==> config.mk <==
export PLATFORM = ihp-sg13g2
export DESIGN_NAME = addr_fetch
export DESIGN_NICKNAME = d
export VERILOG_FILES = /design/src/rtl/addr_fetch.sv
export SDC_FILE = /design/constraint.sdc
export NUM_CORES = 1
export LEC_CHECK = 0
export BUFFER_PORTS_ARGS = -buffer_cell sg13g2_buf_4
export CAP_MARGIN = 20
export CORE_UTILIZATION = 30
export DETAILED_ROUTE_END_ITERATION = 10
export HOLD_SLACK_MARGIN = 0.12
export PLACE_DENSITY_LB_ADDON = 0.12
export RECOVER_POWER = 50
export SETUP_SLACK_MARGIN = 0.05
export SLEW_MARGIN = 20
export SYNTH_ARGS = -nofsm -noshare
export SYNTH_HDL_FRONTEND = slang
export SYNTH_SLANG_ARGS = --single-unit
==> constraint.sdc <==
create_clock -name clk -period 3.04 [get_ports clk]
set_input_delay 0.608 -clock clk [delete_from_list [all_inputs] [get_ports clk]]
set_output_delay 0.608 -clock clk [all_outputs]
set_load 0.005 [all_outputs]
==> src/rtl/addr_fetch.sv <==
// Fetches one 16-bit little-endian operand as two byte reads and writes it to the acu.
// Every output is a flop computed from the next state.
module addr_fetch #(
  parameter int unsigned TIMEOUT = 15
) (
  input  logic        clk,
  input  logic        rst,
  input  logic        start,
  input  logic [15:0] base,
  output logic [15:0] mem_addr,
  output logic        mem_req,
  input  logic        mem_ack,
  input  logic [7:0]  mem_data,
  output logic [7:0]  d,
  output logic        wl,
  output logic        wh,
  output logic        oe,
  output logic        busy,
  output logic        done,
  output logic        err,
  output logic [15:0] ptr_next
);

  localparam int unsigned AW = 16;
  localparam int unsigned DW = 8;
  localparam int unsigned WAIT_W = 8;
  localparam logic [WAIT_W-1:0] WAIT_LAST = WAIT_W'(TIMEOUT - 1);

  typedef enum logic [2:0] {
    IDLE, REQ_LO, WR_LO, REQ_HI, WR_HI, DONE, ERR
  } state_e;

  state_e              state_q, state_d;
  logic [AW-1:0]       ptr_q, ptr_d;
  logic [WAIT_W-1:0]   wait_q, wait_d;
  logic [AW-1:0]       mem_addr_q, mem_addr_d;
  logic                mem_req_q, mem_req_d;
  logic [DW-1:0]       d_q, d_d;
  logic                wl_q, wl_d;
  logic                wh_q, wh_d;
  logic                oe_q, oe_d;
  logic                busy_q, busy_d;
  logic                done_q, done_d;
  logic                err_q, err_d;
  logic [AW-1:0]       ptr_next_q, ptr_next_d;

  always_ff @(posedge clk or posedge rst) begin
    if (rst) begin
      state_q    <= IDLE;
      ptr_q      <= '0;
      wait_q     <= '0;
      mem_addr_q <= '0;
      mem_req_q  <= 1'b0;
      d_q        <= '0;
      wl_q       <= 1'b0;
      wh_q       <= 1'b0;
      oe_q       <= 1'b0;
      busy_q     <= 1'b0;
      done_q     <= 1'b0;
      err_q      <= 1'b0;
      ptr_next_q <= '0;
    end else begin
      state_q    <= state_d;
      ptr_q      <= ptr_d;
      wait_q     <= wait_d;
      mem_addr_q <= mem_addr_d;
      mem_req_q  <= mem_req_d;
      d_q        <= d_d;
      wl_q       <= wl_d;
      wh_q       <= wh_d;
      oe_q       <= oe_d;
      busy_q     <= busy_d;
      done_q     <= done_d;
      err_q      <= err_d;
      ptr_next_q <= ptr_next_d;
    end
  end

  // Next state plus the values the output flops take on entering it.
  always_comb begin
    state_d    = state_q;
    ptr_d      = ptr_q;
    wait_d     = wait_q;
    mem_addr_d = mem_addr_q;
    d_d        = d_q;
    oe_d       = oe_q;
    ptr_next_d = ptr_next_q;

    unique case (state_q)
      IDLE: begin
        if (start) begin
          state_d    = REQ_LO;
          ptr_d      = base;
          wait_d     = '0;
          mem_addr_d = base;
          oe_d       = 1'b0;
        end
      end
      REQ_LO, REQ_HI: begin
        if (mem_ack) begin
          state_d = (state_q == REQ_LO) ? WR_LO : WR_HI;
          d_d     = mem_data;
          wait_d  = '0;
        end else if (wait_q == WAIT_LAST) begin
          state_d = ERR;
        end else begin
          wait_d = wait_q + WAIT_W'(1);
        end
      end
      WR_LO: begin
        state_d    = REQ_HI;
        mem_addr_d = ptr_q + AW'(1);
      end
      WR_HI: begin
        state_d    = DONE;
        ptr_next_d = ptr_q + AW'(2);
        oe_d       = 1'b1;
      end
      DONE: state_d = IDLE;
      ERR: begin
        state_d = IDLE;
        oe_d    = 1'b0;
      end
      default: state_d = IDLE;
    endcase

    mem_req_d = (state_d == REQ_LO) || (state_d == REQ_HI);
    wl_d      = (state_d == WR_LO);
    wh_d      = (state_d == WR_HI);
    busy_d    = (state_d != IDLE);
    done_d    = (state_d == DONE);
    err_d     = (state_d == ERR);
  end

  assign mem_addr = mem_addr_q;
  assign mem_req  = mem_req_q;
  assign d        = d_q;
  assign wl       = wl_q;
  assign wh       = wh_q;
  assign oe       = oe_q;
  assign busy     = busy_q;
  assign done     = done_q;
  assign err      = err_q;
  assign ptr_next = ptr_next_q;

endmodule

==> out/qor.yml, run 1 <==
critPathCaptureType: "async pin"
cts.sinks: 74
cts_buffer_depth: 2
r2r_setup_slack_ps: 1560
nWellTaps: 0
cts.clk_slew.worst_paths_ps: 30
hold_buffers: 0
final_max_slew_viol_count: 0
fin_cells: 449
worstPathMaxFanout: 8
max_cap_violations: 0
placedCellCount: 426
cts_setup_buffers: 0
synth-main-ff-cell: "dfrbpq_1"
io_pins: 75
crit_slowest_cell: "buf_1"
tns_ps: 0
totalWireLength_um: 13100
post-dp-hpwl_um: 10300
initial_core_util_pct: 30.6
slowest_delay_ps: 270
synthCells: 341
area_delta_synth_final_pct: 25.8
grt_pass1_wl_um: 20300
synth_nets: 369
power.density_mw_per_mm2: 519
gp_congestion: 0.471
drv_fanout: 1
vias: 2770
synth_seq_cells: 74
antenna_found_initial: 0
rr_startpoint: "ptr_q[3]"
yosysMostFrequentCell: "dfrbpq_1"
power_mw: 4.40
overflow: 0
min_period_ps: 1570
violations: "fanout limit"
grt_pass1_vias: 2988
fmax_ghz: 0.637
dieArea_mm2: 0.0342
rsz0062_at_grt: "no"
hold_end: "ptr_next[2]"
cts_tree: "done"
nets: 473
synth_top_area_cell: "dfrbpq_1"
hold_slack_ps: 276
r2r_cells: 6
worstPathRequired_ps: 3150
crit_family: "buffers and inverters"
hp-start: "ptr_next[2]"
die_h_um: 185
fin_util_pct: 38.5
htree_levels: 4
coreArea_mm2: 0.0220
ys_top_cells_by_count: "74 x dfrbpq_1, 42 x o21ai_1, 37 x mux2_1, 32 x nand2_1"
grt_max_degree: 17
drc_errors: 0
grt_util_all_layers_pct: 5.39
peakVddDrop_v: 0.00420
cts-buffers-inserted: 17
clkLatencyLatePin_ps: 290
cts_resized: 0
setup_viol: 0
nFillCells: 1379
ant_nets: 0
yosysSeqAreaShare_pct: 53.8
layout-drive-gt1-share_pct: 14.7
finalClockSkew_ps: 2.13
portBuffers: 74
holdPathStages: 2
hp-class: "reg2reg"
cts_root_buf: "buf_8"
finalHoldViolations: 0
synthTopCellsByArea: "dfrbpq_1 54%, mux2_1 10%, o21ai_1 5.7%, xnor2_1 3.7%, nand2_1 3.4%"
r2r_end: "ptr_next[14]"
synth_warnings: 1
path_cells: "dlygate4sd2_1, inv_1, buf_1, buf_1, buf_1"
diodes: 0
drtIter0Drc: 140
dr.pass1.iters: 4
critPathKind: "in2async"
critPathBufInv: 5
period_share_pct: 51.6
post_drt_wl_per_cell_um: 29.2
cp-start-kind: "input pin"
row_count: 39
synth.avg_cell_area_um2: 19.8
p_leak_nw: 899
via_per_inst: 6.17
crit_top_cell: "buf_1"
synth_cell_types: 30
syn-cell-area_mm2: 0.00674
chipWidth_um: 185
yosysTopAreaCellShare_pct: 53.8
critPathArrivalTime_ps: 1680
tightest_slew_ps: 393
status: "finished, violations left"
slew_headroom_pct: 84.3
metal layers:
layer / GRT usage (%) / wire length [um] / vias up
Metal2: 12.5 / 6640 / 1278
Metal5: 0 / 15 / -
Metal1: - / - / 1466
Metal4: 0 / 64 / 4
Metal3: 9.38 / 6390 / 22
placed cells by master (no fill, tap or decap), types with 3 or more instances in the layout:
master and instances:
a21oi_1 3, mux2_1 37, o21ai_1 42, buf_16 16
nor2b_1 3, nor4_1 3, and4_1 4, a22oi_1 15
buf_1 35, inv_1 23, xor2_1 12, nand4_1 9
nand2_1 32, nor3_1 8, dfrbpq_1 74, buf_4 39
nand3_1 12, and2_1 5, xnor2_1 17, nor4_2 7
dlygate4sd2_1 34, nor2_1 10
kinds of logic after synthesis:
family / after synthesis / synth area share [%]
XOR/XNOR: 29 / 6.25
multiplexers: 38 / 10.3
AO/OA/AOI/OAI: 62 / 8.88
buffers and inverters: 40 / 6.63
AND/OR/NAND/NOR: 98 / 14.1
flip-flops: 74 / 53.8
cell type report:
cell class	instances	area [um2]	share of cell area, %
Multi-Input combinational cell	227	2660	31.4
Sequential cell	74	3630	42.8
Clock inverter	6	32.7	0.385
Inverter	17	92.5	1.09
Clock buffer	17	749	8.84
Timing Repair Buffer	108	1310	15.5
power by group:
part           switching, mW  internal [mW]  total [mW]
registers              0.217           1.90        2.12
logic                  0.535          0.623        1.16
clock network          0.330          0.792        1.12
total                   1.08           3.32        4.40
worst min-delay path, delay by kind of cell (launching register included):
| kind | cells | cell delay, ps |
|---|---|---|
| AND/OR/NAND/NOR | 1 | 30 |
| AO/OA/AOI/OAI | 1 | 40 |
| flip-flops | 1 | 170 |
worst max path at each step:
stage / startpoint / endpoint / slack [ps] / depth (start not counted)
final: rst / ptr_q[3] / 1470 / 5
after global routing: rst / mem_addr[0] / 1380 / 5
after CTS: start / ptr_q[3] / 1530 / 6
after detailed placement: start / ptr_q[3] / 1220 / 6
after global placement: start / ptr_q[3] / 1250 / 6
after floorplan: rst / busy / 940 / 1
registers in the layout, indices dropped and copies added (netlist names):
signal and count:
oe 1, mem_req 1, busy 1, err 1, ptr_q 16, ptr_next 16
wl 1, d 8, wh 1, done 1, wait_q 8, state_q 3
mem_addr 16
per-stage QoR:
step                      area [um2]  setup slack [ps]
after floorplan                 6740               936
after global placement          7700              1250
after detailed placement        7700              1220
after CTS                       8490              1530
after global routing            8470              1380
final                           8470              1470
No activity file was read; power rests on OpenSTA's default activity.
==> inputs of run 2 (changes only) <==
- clock period: 3.04 -> 1.58 ns (I/O delays scaled with it)
==> run 2 against run 1 <==
Compared with the run above: the flow still finishes with violations (fanout limit); largest power group unchanged; combinational power is 110% higher; design area is 1.7% higher; sequential share of layout area is 0.73 points lower; highest routed layer unchanged; via count is 1.3% higher.
==> out/qor.yml, run 2 (synthesis results as in run 1) <==
status: "finished, violations left"
violations: "fanout limit"
die_h_um: 185  # unchanged
wl_metal2_um: 7020  # +5.7%
tns_ps: 0  # unchanged
cts.clk_slew.worst_paths_ps: 30  # about the same
finalClockSkew_ps: 3.33  # +1.20 ps
critPathCaptureType: "flop"
crit_top_cell: "buf_1"
diodes: 0  # unchanged
worstPathRequired_ps: 1750  # -1400 ps
cts_tree: "done"
hold_slack_ps: 200  # -76.2 ps
critPathKind: "reg2reg"
net-switching-power_mw: 2.14  # +98%
path_cells: "buf_1, nand2_2, buf_1, nor4_2, xor2_1, mux2_1"
power.density_mw_per_mm2: 1000  # +93%
overflow: 0  # unchanged
hold_buffers: 0  # unchanged
fin_cells: 464  # +3.3%
via_per_inst: 6.05  # -2.0%
critPathArrivalTime_ps: 1450  # -230 ps
grt_pass1_vias: 3068  # +2.7%
post_drt_wl_per_cell_um: 29.5  # +1.0%
setup_viol: 0  # unchanged
setup_slack_ps: 306  # -1160 ps
internal_power_mw: 6.48  # +95%
max_cap_violations: 0  # unchanged
final_max_slew_viol_count: 0  # unchanged
placedCellCount: 441  # +3.5%
antenna_found_initial: 0  # unchanged
drtIter0Drc: 140  # unchanged
wl_metal3_um: 6560  # +2.6%
vias: 2805  # +1.3%
grt_max_degree: 17  # unchanged
drv_fanout: 1  # unchanged
p_leak_nw: 898  # -0.15%
dp_slack_ps: 245  # -976 ps
period_share_pct: 80.6
cts_root_buf: "buf_8"
gp_congestion: 0.475  # +0.89%
chipWidth_um: 185  # unchanged
portBuffers: 74  # unchanged
initial_core_util_pct: 30.6  # unchanged
worstPathMaxFanout: 6  # -2
nWellTaps: 0  # unchanged
htree_levels: 4  # unchanged
cts_resized: 0  # unchanged
crit_slowest_cell: "dfrbpq_1"
peakVddDrop_v: 0.0136  # +220%
tightest_slew_ps: 358  # -35.0 ps
row_count: 39  # unchanged
hp-class: "in2reg"
slew_headroom_pct: 85.7  # +1.4 points
ant_nets: 0  # unchanged
totalWireLength_um: 13700  # +4.4%
dieArea_mm2: 0.0342  # unchanged
clkLatencyLatePin_ps: 290  # about the same
cts_buffer_depth: 2  # unchanged
layout-drive-gt1-share_pct: 18.3  # +3.6 points
cts.sinks: 74  # unchanged
cts-buffers-inserted: 17  # unchanged
nets: 488  # +3.2%
combPwrFrac_pct: 27.8  # +1.5 points
coreArea_mm2: 0.0220  # unchanged
final_cell_mix: "74 x dfrbpq_1, 53 x buf_4, 45 x buf_1, 42 x o21ai_1, 37 x mux2_1"
post-dp-hpwl_um: 10700  # +4.5%
io_pins: 75  # unchanged
rsz0062_at_grt: "no"
cts_setup_buffers: 0  # unchanged
cp-start-kind: "flop"
grt_pass1_wl_um: 21000  # +3.8%
grt_util_all_layers_pct: 5.58  # +0.18 points
dr.pass1.iters: 4  # unchanged
p_seq_share_pct: 47.1  # -1.1 points
power_mw: 8.62  # +96%
drc_errors: 0  # unchanged
min_period_ps: 1270
final_common_cell: "dfrbpq_1"
critPathBufInv: 2  # -3
clkPwrFrac_pct: 25.0  # -0.5 points
slowest_delay_ps: 270  # about the same
area_delta_synth_final_pct: 28.0
swShare_pct: 24.8  # +0.24 points
crit_family: "buffers and inverters"
finalHoldViolations: 0  # unchanged
fmax_ghz: 0.785
wl_metal4_um: 108  # +69%
-- run 2: cell count changes in the layout (fill, tap and decap cells not counted), sizes merged --
| cell | change |
|---|---|
| dlygate4sd2 | -14 |
| buf | +29 |
-- run 2: power groups by stage --
stage / registers, mW / logic [mW] / clock network (mW)
final: 4.06 / 2.40 / 2.16
after global placement: 4.10 / 2.47 / 0
after floorplan: 3.99 / 1.56 / 0
after CTS: 4.10 / 2.50 / 2.20
after global routing: 4.15 / 2.66 / 2.28
after detailed placement: 4.11 / 2.49 / 0
-- run 2: path summary, 6_finish.rpt --
check                      slack (ps)           end  cells after the start        start
setup / recovery                  310  mem_addr[10]                      6     ptr_q[1]
hold / removal                    200     ptr_q[11]                      3     base[11]
hold reg to reg                   280   ptr_next[5]                      2  ptr_next[5]
max in group asynchronous         490     wait_q[2]                      4          rst
min in group asynchronous         720          done                      3          rst
setup reg to reg                  310  mem_addr[10]                      6     ptr_q[1]
-- run 2: layout make-up --
| type | count | area (um2) |
|---|---|---|
| Clock inverter | 6 | 32.7 |
| Fill cell | 1351 | 13400 |
| Clock buffer | 17 | 749 |
| Timing Repair Buffer | 123 | 1460 |
| Sequential cell | 74 | 3630 |
| Multi-Input combinational cell | 227 | 2660 |
| Inverter | 17 | 92.5 |
-- run 2: through the flow --
step,instance area (um2),utilization (%)
global route,8620,39.2
CTS,8650,39.3
global placement,7860,35.7
detailed placement,7860,35.7
floorplan,6740,-
finish,8620,39.2
-- run 2: layer usage --
metal	GRT usage [%]	share of wire [%]	vias up
Metal1	-	-	1499
Metal2	13.1	51	1276
Metal3	9.55	48	28
Metal4	0	0.79	2
Metal5	0	0.015	-
-- run 2: worst register-to-register path, stage delays in order (launching register included) --
cell	delay, ps
dfrbpq_1	270
buf_1	170
nand2_2	150
buf_1	160
nor4_2	150
xor2_1	150
mux2_1	110
==> inputs of run 3 (changes only) <==
- ABC_AREA: unset -> 1
- clock period: 1.58 -> 1.3 ns (I/O delays scaled with it)
==> run 3 against run 2 <==
Compared with the run above: the run still ends with fanout limit unresolved; die area is 4.4% lower; register-to-register slack got worse by 170 ps; core utilization increased by 2.2 points; hold slack lost 60 ps; first-iteration DRC count decreased by 19%; critical path depth rose by 3; sequential share of layout area barely moved; clock-buffer cell count unchanged; wire length down 1.8%; critical path type unchanged; largest cell class unchanged; highest routed layer is now Metal4.
==> out/qor.yml, run 3 <==
chipWidth_um: 181  # -2.2%
fin_util_pct: 41.3  # +2.2 points
final_common_cell: "nand2_1"
final_cell_mix: "111 x nand2_1, 73 x dfrbpq_1, 56 x buf_4, 46 x inv_1, 39 x nand3_1"
cts_buffer_depth: 2  # unchanged
dieArea_mm2: 0.0327  # -4.4%
critPathKind: "reg2reg"
totalWireLength_um: 13400  # -1.8%
cts_tree: "done"
status: "finished, violations left"
period_share_pct: 89.2  # +8.6 points
worstPathRequired_ps: 1480  # -270 ps
row_count: 38  # -2.6%
via_per_inst: 5.56  # -8.0%
htree_levels: 4  # unchanged
grt_util_all_layers_pct: 5.68  # +0.10 points
clkLatencyLatePin_ps: 300  # about the same
drv_fanout: 1  # unchanged
initial_core_util_pct: 30.5  # -0.10 points
syn-cell-area_mm2: 0.00637  # -5.4%
tns_ps: 0  # unchanged
min_period_ps: 1160  # -114 ps
synthCells: 406  # +19%
antenna_found_initial: 0  # unchanged
finalClockSkew_ps: 16.6  # +13.3 ps
clkPwrFrac_pct: 26.0  # +1.0 points
finalHoldViolations: 0  # unchanged
layout-drive-gt1-share_pct: 19.2  # +0.91 points
stdcell_area_mm2: 0.00863  # +0.17%
worstPathMaxFanout: 5  # -1
cp-start-kind: "flop"
cts.sinks: 74  # unchanged
critPathCaptureType: "flop"
combPwrFrac_pct: 26.6  # -1.2 points
final_max_slew_viol_count: 0  # unchanged
grt_max_degree: 17  # unchanged
yosysSeqAreaShare_pct: 56.9  # +3.1 points
drtIter0Drc: 113  # -19%
ant_nets: 0  # unchanged
net-switching-power_mw: 2.46  # +15%
critPathArrivalTime_ps: 1340  # -110 ps
gp_congestion: 0.522  # +9.9%
grt_pass1_vias: 3252  # +6.0%
setup_viol: 0  # unchanged
fmax_ghz: 0.863  # +9.9%
synth_top_area_cell: "dfrbpq_1"
ys_top_cells_by_count: "113 x nand2_1, 74 x dfrbpq_1, 39 x inv_1, 39 x nand3_1, 34 x nor2_1"
post_drt_wl_per_cell_um: 24.6  # -17%
grt_pass1_wl_um: 21000  # -0.17%
yosysTopAreaCellShare_pct: 56.9  # +3.1 points
power.density_mw_per_mm2: 1170  # +17%
die_h_um: 181  # -2.2%
cts-buffers-inserted: 17  # unchanged
area_delta_synth_final_pct: 35.5
p_leak_nw: 817  # -9.1%
internal_power_mw: 7.63  # +18%
tightest_slew_ps: 242  # -115 ps
drc_errors: 0  # unchanged
violations: "fanout limit"
cts.clk_slew.worst_paths_ps: 30  # about the same
synth_cell_types: 22  # -27%
placed_area_mm2: 0.00771  # -1.9%
synth_nets: 434  # +18%
slew_headroom_pct: 90.3  # +4.6 points
p_seq_share_pct: 47.4  # +0.3 points
rsz0062_at_grt: "yes"
post-dp-hpwl_um: 10600  # -1.3%
coreArea_mm2: 0.0209  # -5.1%
overflow: 0  # unchanged
vias: 3037  # +8.3%
dr.pass1.iters: 4  # unchanged
synth-main-ff-cell: "dfrbpq_1"
portBuffers: 74  # unchanged
cts_root_buf: "buf_8"
peakVddDrop_v: 0.0125  # -7.8%
max_cap_violations: 0  # unchanged
swShare_pct: 24.4  # -0.45 points
synthTopCellsByArea: "dfrbpq_1 57%, nand2_1 13%, nand3_1 5.6%, nor2_1 3.9%, o21ai_1 3.7%"
diodes: 0  # unchanged
yosysMostFrequentCell: "nand2_1"
nets: 570  # +17%
synth_warnings: 1  # unchanged
synth.avg_cell_area_um2: 15.7  # -21%
nWellTaps: 0  # unchanged
io_pins: 75  # unchanged
hp-class: "in2reg"
synth_seq_cells: 74  # unchanged
run 3: changes by cell type after synthesis, moves of 12 or more:
cell     delta
inv_1      +22
o21ai_1    -16
mux2_1     -29
xor2_1     -12
nand2_1    +81
nand3_1    +27
a21oi_1    +13
nor2_1     +25
run 3: worst paths after layout:
path,startpoint,end,slack (ps),depth (start not counted)
max in group asynchronous,rst,ptr_q[10],270,4
hold / removal,base[14],ptr_q[14],140,3
hold reg to reg,wait_q[5],wait_q[5],290,2
min in group asynchronous,rst,ptr_next[5],460,2
setup reg to reg,ptr_q[2],mem_addr[10],140,9
setup / recovery,ptr_q[2],mem_addr[10],140,9
run 3: critical path, stage by stage, from the launching register on:
cell and delay, ps:
dfrbpq_2 200, nand2_2 70, nor2_2 110, nand2_2 110
buf_1 90, nor2_1 110, nand3_1 140, nand3_1 70
nand2_1 90, nand2_1 50
run 3: kinds of logic after synthesis:
family	synth area share [%]
buffers and inverters	5.10
muxes	2.28
xor gates and xnor gates	1.59
DFF	56.9
AOI/OAI and AO/OA	6.66
and+or+nand+nor	27.5
run 3: timing repair:
action | in CTS | in global routing
setup buffers | 0 | 7
resized for setup | 0 | 9
setup endpoints to repair | 0 | 13
hold endpoints to repair | 0 | 5
hold buffers | 0 | 5
run 3: layer usage:
layer | global-route usage [%] | share of wire [%] | wire, um | vias up
Metal5 | 0 | 0 | 0 | -
Metal4 | 0 | 0.41 | 55 | 0
Metal3 | 9.92 | 48 | 6450 | 19
Metal2 | 13.1 | 52 | 6940 | 1373
Metal1 | - | - | - | 1645
run 3: cell type report:
class	count	area [um2]
fillers	1319	12300
flip-flops and latches	74	3630
clock inverters	6	32.7
repair buffers	126	1540
multi-input cells	279	2440
inverters	44	247
clock buffers	17	749
run 3: stage by stage:
step	instances	hold slack (ps)	power (mW)	setup WS, ps
after global placement	511	279	7.57	96.7
final	546	140	10.1	141
after detailed placement	511	286	7.57	83.9
after CTS	534	125	10.2	105
after global routing	546	121	10.7	18.8
after floorplan	406	265	6.11	189
run 3: power groups by stage:
| stage | combinational [mW] | sequential, mW | clock, mW |
|---|---|---|---|
| floorplan | 1.35 | 4.76 | 0 |
| global placement | 2.74 | 4.83 | 0 |
| detailed placement | 2.73 | 4.84 | 0 |
| CTS | 2.75 | 4.82 | 2.67 |
| global route | 3.03 | 4.87 | 2.77 |
| finish | 2.68 | 4.78 | 2.62 |
